<file path="config.mk">
export PLATFORM = asap7
export DESIGN_NAME = pwm_generator
export DESIGN_NICKNAME = d
export VERILOG_FILES = /design/src/rtl/pwm_pkg.sv /design/src/rtl/pwm_prescaler.sv /design/src/rtl/pwm_generator.sv
export SDC_FILE = /design/constraint.sdc
export NUM_CORES = 1
export LEC_CHECK = 0
export ABC_CLOCK_PERIOD_IN_PS = 1300
export BUFFER_PORTS_ARGS = -buffer_cell BUFx2_ASAP7_75t_R
export CORE_MARGIN = 1
export CORE_UTILIZATION = 30
export CORNER = WC
export CTS_BUF_LIST = BUFx4_ASAP7_75t_R BUFx8_ASAP7_75t_R BUFx16f_ASAP7_75t_R
export DETAILED_ROUTE_END_ITERATION = 8
export PLACE_DENSITY = 0.58
export SETUP_SLACK_MARGIN = 20.0
export SLEW_MARGIN = 20
export SYNTH_ARGS = -nofsm -noshare
export SYNTH_HDL_FRONTEND = slang
export SYNTH_SLANG_ARGS = --single-unit
</file>
<file path="constraint.sdc">
# times in ps, capacitances in fF
create_clock -name clk -period 1300 [get_ports clk]
set_input_delay 260 -clock clk [delete_from_list [all_inputs] [get_ports clk]]
set_output_delay 260 -clock clk [all_outputs]
set_load 2 [all_outputs]
</file>
<file path="src/rtl/pwm_pkg.sv">
`default_nettype none
// ============================================================================
// Module   : pwm_pkg
// Purpose  : Shared constants, pin-mode encoding and per-pin output helper
//            for the 8-channel PWM output stage.
// Revision : 1.0 - initial release
// ============================================================================
package pwm_pkg;

  // PWM counter width; duty resolution is 1/2**PWM_CNT_W
  localparam int PWM_CNT_W = 8;

  // Duty value that means "always high" instead of 255/256
  localparam logic [PWM_CNT_W-1:0] PWM_DUTY_MAX = 8'hFF;

  // Number of output pins
  localparam int PWM_NUM_CH = 8;

  // Default clk cycles per PWM counter step
  localparam int PWM_PRESCALE_DEFAULT = 12;

  // How a single pin is driven, decoded from its enable/mode bits
  typedef enum logic [1:0] {
    PIN_OFF    = 2'd0,
    PIN_STATIC = 2'd1,
    PIN_PWM    = 2'd2
  } pin_mode_e;

  // Decode one pin's enable and mode bits into a drive mode
  function automatic pin_mode_e pin_mode(input logic i_en, input logic i_pwm);
    pin_mode_e m;
    if (!i_en) begin
      m = PIN_OFF;
    end else if (i_pwm) begin
      m = PIN_PWM;
    end else begin
      m = PIN_STATIC;
    end
    return m;
  endfunction

  // Pin level for a given mode and the shared PWM compare result
  function automatic logic pin_level(input pin_mode_e i_mode, input logic i_raw);
    logic lvl;
    case (i_mode)
      PIN_STATIC: lvl = 1'b1;
      PIN_PWM:    lvl = i_raw;
      default:    lvl = 1'b0;
    endcase
    return lvl;
  endfunction

endpackage
`default_nettype wire

</file>
<file path="src/rtl/pwm_prescaler.sv">
`default_nettype none
// ============================================================================
// Module   : pwm_prescaler
// Purpose  : Free-running divider. Counts 0..PRESCALE-1 and asserts tick for
//            the single clk on which the count is PRESCALE-1. With
//            PRESCALE=1 tick is high every clk. Intended for reuse by other
//            timed peripherals.
// Revision : 1.0 - initial release
// ============================================================================
module pwm_prescaler #(
  parameter int PRESCALE = 12
) (
  input  logic clk,
  input  logic rst,
  output logic tick
);

  // Counter width; at least one bit so PRESCALE=1 still elaborates
  localparam int c_W = (PRESCALE > 1) ? $clog2(PRESCALE) : 1;
  localparam logic [c_W-1:0] c_LAST = c_W'(PRESCALE - 1);

  logic [c_W-1:0] r_cnt;
  logic           w_tick;

  // Terminal count detect; combinational so the tick lands on count==LAST
  always_comb begin
    w_tick = (r_cnt == c_LAST);
  end

  // Divider count, wrapping to zero on the tick cycle
  always_ff @(posedge clk or posedge rst) begin
    if (rst) begin
      r_cnt <= '0;
    end else if (w_tick) begin
      r_cnt <= '0;
    end else begin
      r_cnt <= r_cnt + c_W'(1);
    end
  end

  assign tick = w_tick;

endmodule
`default_nettype wire

</file>
<file path="src/rtl/pwm_generator.sv">
`default_nettype none
// ============================================================================
// Module   : pwm_generator
// Purpose  : Drives 8 output pins from the enable / mode / duty registers.
//            A shared PWM counter, stepped by pwm_prescaler, is compared
//            against a shadowed duty value. Each pin is off, static high or
//            PWM-modulated.
// Options  : PWM_SHADOW_UPDATE_EN - when defined, shadow registers reload
//            only at the counter wrap (and on the first clk after reset),
//            giving glitch-free period boundaries. When undefined they
//            reload every clk and changes apply after one register delay.
// Revision : 1.0 - initial release
// ============================================================================
module pwm_generator
  import pwm_pkg::*;
#(
  parameter int PRESCALE = PWM_PRESCALE_DEFAULT,
  parameter int CNT_W    = PWM_CNT_W
) (
  input  logic                  clk,
  input  logic                  rst,
  input  logic [PWM_NUM_CH-1:0] en_out,
  input  logic [PWM_NUM_CH-1:0] en_pwm,
  input  logic [CNT_W-1:0]      duty,
  output logic [PWM_NUM_CH-1:0] pwm_out,
  output logic                  period_start
);

  localparam logic [CNT_W-1:0] c_CNT_MAX = '1;

  logic                  w_tick;
  logic                  w_wrap;
  logic                  w_load;
  logic                  w_raw;
  logic [PWM_NUM_CH-1:0] w_pin_next;

  logic [CNT_W-1:0]      r_pwm_cnt;
  logic                  r_period_start;
  logic [PWM_NUM_CH-1:0] r_en_s;
  logic [PWM_NUM_CH-1:0] r_pwm_s;
  logic [CNT_W-1:0]      r_duty_s;
  logic [PWM_NUM_CH-1:0] r_pwm_out;

  pwm_prescaler #(
    .PRESCALE (PRESCALE)
  ) u_prescaler (
    .clk  (clk),
    .rst  (rst),
    .tick (w_tick)
  );

  // Wrap is the tick that takes the counter from its max value back to 0
  always_comb begin
    w_wrap = w_tick & (r_pwm_cnt == c_CNT_MAX);
  end

  // Shared PWM counter, one step per prescaler tick, natural mod-2**CNT_W wrap
  always_ff @(posedge clk or posedge rst) begin
    if (rst) begin
      r_pwm_cnt <= '0;
    end else if (w_tick) begin
      r_pwm_cnt <= r_pwm_cnt + CNT_W'(1);
    end
  end

  // Period marker: high for the clk on which the counter reads 0 after a wrap
  always_ff @(posedge clk or posedge rst) begin
    if (rst) begin
      r_period_start <= 1'b0;
    end else begin
      r_period_start <= w_wrap;
    end
  end

`ifdef PWM_SHADOW_UPDATE_EN
  logic r_first;

  // First-clk-after-reset flag so the shadows pick up the inputs immediately
  always_ff @(posedge clk or posedge rst) begin
    if (rst) begin
      r_first <= 1'b1;
    end else begin
      r_first <= 1'b0;
    end
  end

  // Reload only at a period boundary, so a period is never cut or stretched
  always_comb begin
    w_load = r_first | w_wrap;
  end
`else
  // Reload every clk; input changes show up after one register delay
  always_comb begin
    w_load = 1'b1;
  end
`endif

  // Shadow copies of the inputs used by the compare stage
  always_ff @(posedge clk or posedge rst) begin
    if (rst) begin
      r_en_s   <= '0;
      r_pwm_s  <= '0;
      r_duty_s <= '0;
    end else if (w_load) begin
      r_en_s   <= en_out;
      r_pwm_s  <= en_pwm;
      r_duty_s <= duty;
    end
  end

  // Shared compare; the max duty is forced high to avoid a 1-step low glitch
  always_comb begin
    w_raw = (r_duty_s == c_CNT_MAX) | (r_pwm_cnt < r_duty_s);
  end

  // Per-pin drive level from the shadowed enable/mode bits
  always_comb begin
    w_pin_next = '0;
    for (int i = 0; i < PWM_NUM_CH; i++) begin
      w_pin_next[i] = pin_level(pin_mode(r_en_s[i], r_pwm_s[i]), w_raw);
    end
  end

  // Registered pin outputs
  always_ff @(posedge clk or posedge rst) begin
    if (rst) begin
      r_pwm_out <= '0;
    end else begin
      r_pwm_out <= w_pin_next;
    end
  end

  assign pwm_out      = r_pwm_out;
  assign period_start = r_period_start;

endmodule
`default_nettype wire

</file>
# Word level (Yosys, flattened, before mapping)
# Cells that the tools add are included.
dict set report op_classes {
  n_addsub 2
  multipliers 0
  div_mod_pow 0
  n_lt_le_gt_ge 1
  eq_ne 19
  shift 0
  muxes 25
  n_bitwise 2
  n_reduce_logical 0
}
# cell n
set ops {}
lappend ops {{two-way mux 2 bit} 16}
lappend ops {{equality test 2 x 1 -> 1 bit, second input constant} 8}
lappend ops {{equality test 2 bit, second input constant} 8}
lappend ops {{equality test 8 bit, second input constant} 2}
lappend ops {{case mux 1 bit (2 select lines)} 8}
lappend ops {{adder 8 x 1 -> 8 bit, second input constant} 1}
lappend ops {{less-than comparator 8 bit} 1}
lappend ops {{adder 4 x 1 -> 4 bit, second input constant} 1}
lappend ops {{equality test 4 bit, second input constant} 1}
lappend ops {{two-way mux 4 bit} 1}
lappend ops {{bitwise AND 1 bit} 1}
lappend ops {{bitwise OR 1 bit} 1}
dict set report word_totals {
  register_bits 45
  latch_bits 0
  ramBits 0
  mem_bits_ro 0
  inputBits 26
  out_inout_bits 9
  word_cells 56
  n_memories 0
}

# Longest topological paths before layout
# Gate-level depths: netlist (run 1).
dict set report depth {
  ltp_word 4
  ltp_mapped 6
  ltp_nobuf 5
}

# Modules after synthesis
# From an unflattened synthesis (run 1), not the netlist that was laid out.
dict set report unflattened {
  hier_cells 150
  hier_area_um2 27.396
}
# mod n_inst cells_per_inst area_each_um2 seq_area_each_um2
set modules_own_cells {}
lappend modules_own_cells {pwm_generator 1 134 24.888 15.542}
lappend modules_own_cells {pwm_prescaler 1 16 2.508 1.516}

# Worst setup path before layout (run 1)
# No wires, ideal clock.
dict set report synth_path {
  path_kind {register to register}
  start {register u_prescaler.r_cnt[2]}
  end {register r_pwm_cnt[6]}
  setup_time_ps 34.5
  arrival_ps 391.1
  required_time_ps 1265.5
  path_slack_ps 874.4
  path_stages_with_launch 6
  n_path_buf 0
  synth_period_minus_slack_ps 425.6
  cell_sequence {DFFASRHQNx1 > INVx1 > OR5x1 > OR4x1 > OR3x1 > XOR2x2}
}
dict set report synth_between {
  elab_chain_len 1
}
# item line
set synth_lines {}
lappend synth_lines {{from (decl)} pwm_prescaler.sv:22} ;# logic [c_W-1:0] r_cnt;
lappend synth_lines {{from (signal assigned)} pwm_prescaler.sv:37} ;# r_cnt <= r_cnt + c_W'(1);
lappend synth_lines {{equality test 4 bit} pwm_prescaler.sv:27} ;# w_tick = (r_cnt == c_LAST);
lappend synth_lines {{to (signal assigned)} pwm_generator.sv:62} ;# r_pwm_cnt <= r_pwm_cnt + CNT_W'(1);
lappend synth_lines {{to (decl)} pwm_generator.sv:37} ;# logic [CNT_W-1:0] r_pwm_cnt;
# No other way between the ends.
# A chain may end at the register's enable or synchronous reset.

# Worst setup path after layout (run 1)
dict set report layout_path {
  start {register r_pwm_out[0] (netlist: pwm_out[0])}
  end {output port pwm_out[0]}
}
# item line
set layout_lines {}
lappend layout_lines {{from (decl)} pwm_generator.sv:42} ;# logic [PWM_NUM_CH-1:0] r_pwm_out;
lappend layout_lines {{from (signal assigned)} pwm_generator.sv:129} ;# r_pwm_out <= w_pin_next;
lappend layout_lines {{to (decl)} pwm_generator.sv:25} ;# output logic [PWM_NUM_CH-1:0] pwm_out,
# No word-level cell between the ends.

==> results of run 1 <==
-- through the flow --
stage	hold WS, ps	setup WS, ps	cells
after CTS	91.9	811	297
after detailed placement	92.0	855	289
after global placement	89.9	860	289
after floorplan	86.5	845	191
final	90.5	814	299
after global routing	93.5	803	299
-- kinds of logic (layout without fill, tap and decap cells) --
family,after synthesis,in the layout,synth area share [%]
adder cells (fa/ha/maj),1,1,0.486
XOR/XNOR,10,10,5.99
AO/OA/AOI/OAI,18,18,11.5
AND/OR/NAND/NOR,36,36,12.3
flip-flops,45,45,63.2
buffers and inverters,36,76,6.37
other,1,45,0.162
-- sequential cells by signal (all words and copies together), names as in the netlist --
name,count
r_pwm_cnt,8
period_start,1
r_duty_s,8
r_pwm_s,8
pwm_out,8
u_prescaler.r_cnt,4
r_en_s,8
-- cell type report --
cell class	count	area share [%]
repair buffers	37	8.46
clock inverters	2	0.467
inverters	31	3.99
multi-input cells	65	23.8
clock buffers	6	2.00
well taps	68	5.78
tie cells	45	5.74
flip-flops and latches	45	49.7
-- report_power, final --
part / internal (mW) / switching [mW] / total, mW / leakage (nW)
clock: 0.00803 / 0.0102 / 0.0182 / 14.0
combinational: 0.00237 / 0.00295 / 0.00548 / 159
sequential: 0.0246 / 0.000477 / 0.0252 / 106
total: 0.0350 / 0.0136 / 0.0489 / 279
-- worst register-to-register path: stages, from the launching register on --
cell and delay [ps]:
DFFASRHQNx1_ASAP7_75t_R 113, INVx1_ASAP7_75t_R 21, OR5x1_ASAP7_75t_R 86, OR4x1_ASAP7_75t_R 86, OR3x1_ASAP7_75t_R 58, XOR2x2_ASAP7_75t_R 52
-- how the worst max path moves through the flow --
| stage | startpoint | cells past startpoint | to |
|---|---|---|---|
| after floorplan | rst | 1 | period_start |
| after global placement | rst | 3 | r_pwm_cnt[4] |
| after detailed placement | rst | 3 | r_duty_s[5] |
| after CTS | pwm_out[0] | 2 | pwm_out[0] |
| after global routing | pwm_out[0] | 2 | pwm_out[0] |
| final | pwm_out[0] | 2 | pwm_out[0] |
-- cells in the final DEF, fill, tap and decap left out --
cell and count:
BUFx10_ASAP7_75t_R 1, AND3x1_ASAP7_75t_R 2, MAJx2_ASAP7_75t_R 1, INVx1_ASAP7_75t_R 30, XOR2x2_ASAP7_75t_R 8, AND2x2_ASAP7_75t_R 5, BUFx4_ASAP7_75t_R 5, INVx3_ASAP7_75t_R 1
OR4x1_ASAP7_75t_R 3, OR2x2_ASAP7_75t_R 1, NOR2x1_ASAP7_75t_R 1, NAND2x1_ASAP7_75t_R 1, AND5x1_ASAP7_75t_R 1, OA22x2_ASAP7_75t_R 1, XNOR2x2_ASAP7_75t_R 1, BUFx2_ASAP7_75t_R 35
AND4x1_ASAP7_75t_R 1, OR3x1_ASAP7_75t_R 18, OR5x1_ASAP7_75t_R 3, BUFx6f_ASAP7_75t_R 1, INVx2_ASAP7_75t_R 1, XNOR2x1_ASAP7_75t_R 1, INVx4_ASAP7_75t_R 1, OAI21x1_ASAP7_75t_R 4
OA21x2_ASAP7_75t_R 1, TIEHIx1_ASAP7_75t_R 45, AO221x1_ASAP7_75t_R 2, OA221x2_ASAP7_75t_R 8, DFFASRHQNx1_ASAP7_75t_R 45, OA211x2_ASAP7_75t_R 2, BUFx8_ASAP7_75t_R 1
-- per-layer routing --
layer	track usage, %	share of wire, %	vias up
M1	-	-	605
M2	8.56	39	863
M3	7.67	48	69
M4	2.07	7.8	20
M5	1.71	5.0	0
M6	0	0	0
M7	0	0	-
==> run summary, run 1 <==
The tool flagged a number of max-cap violations equal to 0. For the tightest slew margin relative to the limit, the log shows 48.6%. End point of the worst hold path: u_prescaler.r_cnt[0].

The height of the die is 11.5 um, and the CTS buffer count is 5. The tools report the routability congestion estimate as 0.490. The run gives 226 ps as the arrival time at the worst endpoint. Sorting the synthesized cells by how often they occur yields 45 x DFFASRHQNx1_ASAP7_75t_R, 31 x INVx1_ASAP7_75t_R, 18 x OR3x1_ASAP7_75t_R. The share of the cycle needed by the critical path after routing was 37.4%; the floorplan die width was 11.5 um.

In this run, post-CTS repair resized a total of 0 instances. The maximum net fanout on the critical path was 1. The first global-routing pass estimated 683 um of wire. The multi-input combinational cells in the finished layout cover a total of 8.18 um2. Summed over all layers, the routed wires come to 421 um. The share of flip-flops with an asynchronous set or reset after synthesis is 100%, and the overall overflow remaining after global route is 0.

After detailed placement, the total cell area comes to 33.1 um2. The classification of the worst-slack hold path was reg -> reg. The run gives 0 as the number of hold violations in the final report. The tools report the number of standard cells after synthesis as 147. The clock transition at the registers of the reported paths is 39 ps. The slowest stage of the critical path is the DFFASRHQNx1_ASAP7_75t_R cell.

Cells fill 39.5% of the core in the end. Count of hold buffers inserted by post-cts repair: 0. In the global route stage, overall resource usage came out at 4.05%. The startpoint identified for the worst hold timing path is u_prescaler.r_cnt[0].

The routed via count was 1557. The largest single stage delay on the critical path is 93 ps. The final layout contains 256 nets. The number of slew-limit violations in the final report is 0, and the netlist area before placement is 27.0 um2.

Detailed routing placed a total of 201 um of wire on M3. CTS built an H-tree with a depth of 2. By area the synthesized netlist is led by DFFASRHQNx1_ASAP7_75t_R 63%, OA221x2_ASAP7_75t_R 6.9%, OR3x1_ASAP7_75t_R 5.8%, INVx1_ASAP7_75t_R 5.0%, XOR2x2_ASAP7_75t_R 4.8%. Dividing the detail-routed via count by the number of cells gives 5.21.

The logs give 24 for the count of unique library cells instantiated by Yosys and 17.1 um2 for the sequential standard cell area. Subtracting the final worst setup slack from the clock period gives 486 ps. The effective utilization at floorplan came out at 31.1%. The critical register-to-register path endpoint was r_pwm_cnt[6].

Traced cell by cell, the critical path runs through INVx1, BUFx2. Power spread over the standard cell area amounts to 1430 nW/um2. At the later pin of the worst-skew pair, clock insertion delay measures 82 ps. The transition time at the pin with the least slew margin is 164 ps, and the maximum clock rate is 2060 MHz. The wire-length estimate of the detail-placed layout is 315 um.

Clock tree synthesis selected as its root buffer the cell BUFx4_ASAP7_75t_R. Routed length on M4: 33 um. The cell with the most instances after synthesis is DFFASRHQNx1_ASAP7_75t_R. The tools report the element type at the critical path end as an output port. The top-area cell type share of the netlist area is 63.2%.

Most common flop cell mapped by yosys: DFFASRHQNx1_ASAP7_75t_R. The number of antenna diodes in the final layout is 0. Compared with the post-synthesis result, the final layout area differs by 27.1%.

Total clock sinks: 45. After synthesis, flip-flops and latches occupy 63.2% of the total area. For this block, wires on M2 add up to 165 um.

Along the worst hold path, the cell count comes to 0. For the final database, setup skew stands at 6.06 ps. Among cell families on the critical path, the largest total delay comes from flip-flops. VDD sags by at most 523 uV.

For this run, the detailed router's first-pass iteration total came to 3. The run gives 1508 as the via count of the first global-routing pass. Data required time of the worst path: 1040 ps. The run gives 2 as the maximum clock path buffer count. Setup violations remaining at the end of the flow were counted as 0.

The number of storage elements in the synthesis netlist works out to 45. The run gives 440 as the filler cell count in the final layout. The number of placement rows is 34. The worst register-to-register path begins at u_prescaler.r_cnt[2]. The average wire per standard cell is 1.41 um, and the power consumption is 0.0489 mW.

Summed over all cells, the static leakage comes to 279 nW. In the final layout, the share of cells above drive strength 1 is 32.0%. Setup repair after global routing left no endpoint under its margin. The logs give 86.8 um2 for the area inside the core boundary and 35 for the top-level port count. The synthesized design spends more area on one cell type than any other, namely DFFASRHQNx1_ASAP7_75t_R. The synthesized area per cell is 0.184 um2. In the final timing run, aggregate negative setup slack is 0 ps.

TritonCTS built the clock tree. The flow ran to the end, and the final reports show no timing, DRC or antenna violations. The tools report the count of yosys warnings during synthesis as 1. The critical path in this run is classified as reg -> out. The area of all placed cells without fillers is 34.3 um2, and the number of DRC markers after the initial detailed-route iteration is 26.

The tools report the element type at the critical path start as a flip-flop. Entering global routing, the biggest net connects 37 pins. The run gives 132 um2 as the area of the die. Port buffering added 34 buffers.

The critical path contains buffers and inverters numbering 2 combined. For flop-to-flop paths, the worst setup slack is 859 ps. After detailed routing, the number of remaining DRC violations is 0. The number of cells on the worst reg-to-reg path is 5, and the number of buffers added for setup after CTS is 0.

For the post-route antenna net violation count, the log shows 0.
No activity file was read; power rests on OpenSTA's default activity.
==> inputs of run 2 (changes only) <==
--- a/config.mk
+++ b/config.mk
@@ -5,7 +5,7 @@
 export SDC_FILE = /design/constraint.sdc
 export NUM_CORES = 1
 export LEC_CHECK = 0
-export ABC_CLOCK_PERIOD_IN_PS = 1300
+export ABC_CLOCK_PERIOD_IN_PS = 450
 export BUFFER_PORTS_ARGS = -buffer_cell BUFx2_ASAP7_75t_R
 export CORE_MARGIN = 1
 export CORE_UTILIZATION = 30
==> constraint.sdc (replaced) <==
# times in ps, capacitances in fF
create_clock -name clk -period 450 [get_ports clk]
set_input_delay 90 -clock clk [delete_from_list [all_inputs] [get_ports clk]]
set_output_delay 90 -clock clk [all_outputs]
set_load 2 [all_outputs]
==> run summary, run 2 (same netlist as run 1, synthesis figures left out) <==
Summed over all layers, the routed wires come to 428 um. The data required time of the worst path was 503 ps. Cell with the largest stage delay on the worst path: DFFASRHQNx1_ASAP7_75t_R. Via density per instance: 5.13. The first detailed-routing pass took 4 iterations. The transition time at the pin with the least slew margin is 143 ps. Summed over all nets, the switching power comes to 0.0372 mW. For the count of maximum capacitance violations, the log shows 0. In the layout the commonest cells are 45 x DFFASRHQNx1_ASAP7_75t_R, 45 x TIEHIx1_ASAP7_75t_R, 41 x BUFx2_ASAP7_75t_R, 30 x INVx1_ASAP7_75t_R, 18 x OR3x1_ASAP7_75t_R. From bottom edge to top edge, the die measures 11.5 um. The number of setup buffers added after CTS is 0.

The share of total power dissipated in sequential elements is 52.0%. Routability congestion estimate: 0.518. For the antenna diode count, the log shows 0.

The flow ran to the end, and the final reports show no timing, DRC or antenna violations. In this run the clock root is driven by a BUFx4_ASAP7_75t_R. TritonCTS built the clock tree. Overall power consumption after layout is estimated at 0.140 mW. Across the VDD grid, the largest voltage drop is 1270 uV.

On the worst path, the slowest cell contributes a delay of 106 ps. The logs give 0 for the number of hold violations in the final report and 1564 for the routed via count. The via count of the first global-routing pass was 1553. Clock-pin slew was measured on the worst setup and hold paths at 38 ps. Setup repair after global routing left no endpoint under its margin. In this run the standard cell core region covers 86.8 um2. The worst-case register-to-register setup slack is 40 ps, and the power density of the placed cells is 4050 nW/um2. At the worst endpoint, the arrival time is 462 ps. CTS saw 45 sinks. In this run, the combinational gates consume 10.7% of the power.

The tools report the overall overflow remaining after global route as 0. The category of the most critical setup path was reg -> reg. The area growth from synthesis to layout is 28.0%.

On the final layout, the worst clock skew is 4.98 ps. For the leakage component of the power, the log shows 287 nW. The initialized floorplan defines 34 standard-cell rows. The tools report the number of DRC markers after the initial detailed-route iteration as 43. In the finished design, the share of the clock period the worst path needs comes to 91.0%. The worst setup path is captured at a flip-flop. The clock network accounts for 37.4% of the total power. Prior to clock tree synthesis, the placed netlist has a worst setup slack of 43.8 ps.

The clock tree synthesis step divided the H-tree into 2 levels. The floorplan step defined a die boundary enclosing 132 um2. The count of final setup violators is 0. The effective utilization at floorplan was 31.1%.

The latest clock arrival within the worst-skew pair came out at 80 ps. In this run the tool buffered the top-level ports with 34 buffer cells. The element type at the critical path start was a flip-flop.

At the end of the flow, the number of nets in the layout was 262. The critical path goes through OR5x1, OR4x1, OR3x1, XOR2x2. The post-cts sizing count was 0. The estimated wirelength of the detail-placed design is 327 um, and the average wire per standard cell is 1.40 um. The first global-routing pass estimated 710 um of wire.

TritonCTS created 5 clock buffers. The maximum clock rate is 2440 MHz. The floorplan step set the die width to 11.5 um. Maximum net fanout on the critical path: 5. Net switching is 26.6% of the power. The logs give 0 for the count of hold buffers inserted by post-cts repair and 35 for the top-level port count. In the final timing run, aggregate negative setup slack is 0 ps. The fraction of final layout cells with drive strength greater than 1 is 33.8%. The core utilization of the finished layout came out at 39.8%. In the post-route analysis, the smallest setup slack over all paths is 40.3 ps. The time the worst path needs with I/O delays and setup is 410 ps. The total track usage is 4.14%. The clock passes through at most 2 buffers. Cell internal power was estimated by the tool at 0.102 mW. Entering global routing, the biggest net connects 25 pins.

The detail route stage leaves a number of antenna-violating nets equal to 0. In this run the worst hold path is classified as in -> reg. The count of unresolved DRC violations after routing was 0. Tightest slew margin relative to the limit: 55.2%. The run gives 0 as the number of slew-limit violations in the final report.
run 2: cell types whose count changed in the layout (fill, tap and decap cells not counted), sizes merged:
cell,change
BUF,+8
INV,-2
run 2: power by group through the flow:
stage	clock network (mW)	logic, mW	registers (mW)
floorplan	0	0.00996	0.0745
global placement	0	0.0149	0.0746
detailed placement	0	0.0150	0.0746
CTS	0.0533	0.0150	0.0728
global route	0.0560	0.0160	0.0729
finish	0.0523	0.0149	0.0727
run 2: per-layer routing:
metal | track usage, % | vias up | wire length (um)
M7 | 0 | - | 0
M6 | 0 | 0 | 0
M5 | 1.59 | 0 | 18
M4 | 2.01 | 16 | 35
M3 | 7.62 | 65 | 202
M2 | 9.25 | 867 | 172
M1 | - | 616 | -
run 2: per-stage QoR:
stage          hold slack, ps  instance area, um2  instances
2_1_floorplan            71.1                28.9        191
6_report                 4.03                34.6        305
3_5_place_dp             96.9                33.8        297
5_1_grt                 0.615                34.6        305
4_1_cts                  3.80                34.6        305
3_3_place_gp             96.7                33.8        297
run 2: path summary, 6_finish.rpt:
kind                                end  depth (start not counted)         start
max                        r_pwm_cnt[6]                          4  r_pwm_cnt[0]
min                           r_en_s[5]                          1     en_out[5]
max reg2reg                r_pwm_cnt[6]                          4  r_pwm_cnt[0]
min reg2reg                  pwm_out[4]                          2     r_en_s[4]
max in group asynchronous  period_start                          3           rst
min in group asynchronous  r_pwm_cnt[3]                          2           rst
run 2: final cells by class:
class / instances / area, um2
Inverter: 31 / 1.37
Sequential cell: 45 / 17.1
Clock buffer: 8 / 0.816
Tie cell: 45 / 1.97
Fill cell: 445 / 52.2
Timing Repair Buffer: 43 / 3.19
Tap cell: 68 / 1.98
Multi-Input combinational cell: 65 / 8.18
run 2: worst max-delay path: cells and delay by family, from the launching register on:
| family | cells | cell delay, ps |
|---|---|---|
| and+or+nand+nor | 3 | 223 |
| xor gates and xnor gates | 1 | 52 |
| DFF | 1 | 106 |
==> inputs of run 3 (changes only) <==
--- a/config.mk
+++ b/config.mk
@@ -5,14 +5,15 @@
 export SDC_FILE = /design/constraint.sdc
 export NUM_CORES = 1
 export LEC_CHECK = 0
-export ABC_CLOCK_PERIOD_IN_PS = 450
-export BUFFER_PORTS_ARGS = -buffer_cell BUFx2_ASAP7_75t_R
+export CELL_PAD_IN_SITES_DETAIL_PLACEMENT = 1
+export CELL_PAD_IN_SITES_GLOBAL_PLACEMENT = 2
 export CORE_MARGIN = 1
 export CORE_UTILIZATION = 30
 export CORNER = WC
 export CTS_BUF_LIST = BUFx4_ASAP7_75t_R BUFx8_ASAP7_75t_R BUFx16f_ASAP7_75t_R
 export DETAILED_ROUTE_END_ITERATION = 8
-export PLACE_DENSITY = 0.58
+export DONT_BUFFER_PORTS = 1
+export PLACE_DENSITY = 0.67
 export SETUP_SLACK_MARGIN = 20.0
 export SLEW_MARGIN = 20
 export SYNTH_ARGS = -nofsm -noshare
==> run summary, run 3 (same netlist as run 1, synthesis figures left out) <==
The clock passes through at most 2 buffers. Relative to the synthesized area, the layout overhead comes to 27.5%. Data arrives at the worst endpoint at 487 ps.

In this run the number of H-tree levels came out at 2. The number of slew-limit violations in the final report was 0. The wire length after detailed routing is 451 um.

The setup check on the worst reg-to-reg path leaves a slack of 39 ps. At the pin with the least slew margin, the transition time is 189 ps. The top-level port count came out at 35.

The count of maximum capacitance violations was 0. The HPWL after detailed placement is 324 um. The via density per instance came out at 5.29. The region available for standard cell placement spans 86.8 um2.

After detailed routing, the number of remaining DRC violations is 0. The share of the cycle needed by the critical path after routing was 91.4%; the minimum setup slack in the final design was 38.7 ps. The clock network burns 37.4% of the power.

The setup TNS is 0 ps, and the number of input and output port buffers inserted is 0. The tree built by TritonCTS fans out to 45 sinks. The classification of the worst-slack hold path was in -> reg. The via count of the first global-routing pass is 1597, and the placed standard-cell area is 31.3 um2. The library cells used most frequently in the layout, excluding fill and tap cells, are 45 x DFFASRHQNx1_ASAP7_75t_R, 45 x TIEHIx1_ASAP7_75t_R, 39 x BUFx2_ASAP7_75t_R, 30 x INVx1_ASAP7_75t_R, 18 x OR3x1_ASAP7_75t_R. The category of the most critical setup path is reg -> reg.

The clock period could shrink to 411 ps. The final layout contains 260 nets. The floorplan has 34 rows. The latest clock arrival within the worst-skew pair is 81 ps. The run finished with clean final reports. The CTS buffer count was 5; the clock transition at the registers of the reported paths was 36 ps. The count of final setup violators came out at 0. IR analysis of the VDD net gives a maximum drop of 1110 uV.

Clock skew on the completed layout was measured at 4.44 ps. Setup repair after global routing left no endpoint under its margin. The first global-routing pass estimated 739 um of wire. Once the floorplan was initialized, standard cells occupied 31.1% of the core.

The switching share of power is 26.5%. In this run, post-CTS repair resized a total of 0 instances. In this run the static leakage power is 284 nW. The run gives 2430 MHz as the maximum clock rate. Data on the critical path is required at its endpoint by 526 ps. The count of hold buffers inserted by post-cts repair was 24. Of the cells placed in the final design, the portion with a size suffix greater than 1 is 33.2%. The power density of the placed cells was 4060 nW/um2. The root buffer cell chosen for the clock tree is BUFx4_ASAP7_75t_R. The average wire per standard cell was 1.49 um; the total track usage was 4.37%.

Of all nets on the critical path, the largest fanout is 8. The power share of the combinational group is 10.6%. In this run, flip-flops and latches consume 52.1% of the power.

Summing internal, switching and leakage power gives 0.140 mW. The run gives 1604 as the routed via count. The tools report the post-route antenna net violation count as 0.

STA classifies the critical path startpoint as a flip-flop. The internal power consumption came out at 0.102 mW. The core utilization of the finished layout is 39.7%. The run gives 37 as the number of DRC markers after the initial detailed-route iteration.

Buffers added to address setup during post-CTS repair amount to 0. Floorplan die width: 11.5 um. The number of hold violations in the final report is 0. The filler cells instantiated in the layout total 516.

TritonCTS built the clock tree. The antenna diode count was 0; the pin count of the biggest net entering global routing was 30. The die is 11.5 um tall. For this design the total switching power over the nets is 0.0371 mW.

Once layout is done, the placed cells without fillers occupy 34.4 um2. The logs give 0 for the overall overflow remaining after global route and 40.8% for the tightest slew margin relative to the limit. The run gives 2 as the number of detailed-route iterations in the first pass. The element type at the critical path end is a flip-flop. The tools report the worst slack at placement as 43.9 ps. The floorplan step defined a die boundary enclosing 132 um2. Routability-driven placement finished with a final weighted congestion of 0.498.
## run 3: cell types whose count changed in the layout (fill, tap and decap cells not counted), sizes merged
cell  change
BUF       -2
## run 3: metal layers
| metal | up-vias | wire [um] | global-route usage, % |
|---|---|---|---|
| M2 | 896 | 175 | 8.84 |
| M1 | 613 | - | - |
| M4 | 24 | 34 | 2.10 |
| M7 | - | 0 | 0 |
| M6 | 0 | 0 | 0 |
| M3 | 71 | 215 | 8.49 |
| M5 | 0 | 26 | 2.08 |
## run 3: worst max-delay path, cell delays in order (launching register included)
cell and delay [ps]:
DFFASRHQNx1_ASAP7_75t_R 133, XOR2x2_ASAP7_75t_R 56, OR5x1_ASAP7_75t_R 109, OR3x1_ASAP7_75t_R 57
OA221x2_ASAP7_75t_R 50
## run 3: cell type report
type | count | area [um2] | area share, %
Multi-Input combinational cell | 65 | 8.18 | 23.8
Sequential cell | 45 | 17.1 | 49.6
Tie cell | 45 | 1.97 | 5.72
Timing Repair Buffer | 41 | 3.05 | 8.85
Tap cell | 68 | 1.98 | 5.76
Clock buffer | 8 | 0.816 | 2.37
Inverter | 31 | 1.37 | 3.98
## run 3: power groups by stage
| stage | registers (mW) | logic, mW | clock network, mW |
|---|---|---|---|
| after floorplan | 0.0745 | 0.00996 | 0 |
| after global placement | 0.0746 | 0.0110 | 0 |
| after detailed placement | 0.0746 | 0.0111 | 0 |
| after CTS | 0.0727 | 0.0140 | 0.0538 |
| after global routing | 0.0728 | 0.0158 | 0.0563 |
| final | 0.0727 | 0.0147 | 0.0522 |
## run 3: final timing paths
kind	cells after the start	endpoint	from
worst max-delay path	4	pwm_out[7]	r_pwm_cnt[4]
worst min-delay path	1	r_pwm_s[7]	en_pwm[7]
worst max register to register	4	pwm_out[7]	r_pwm_cnt[4]
worst min register to register	2	pwm_out[6]	r_en_s[6]
max in group asynchronous	2	pwm_out[3]	rst
min in group asynchronous	1	u_prescaler.r_cnt[2]	rst
## run 3: stage by stage
step | hold WS, ps | cells
floorplan | 71.1 | 191
global route | 0.138 | 303
finish | 5.22 | 303
detailed placement | 71.2 | 263
global placement | 71.2 | 263
CTS | 2.44 | 295
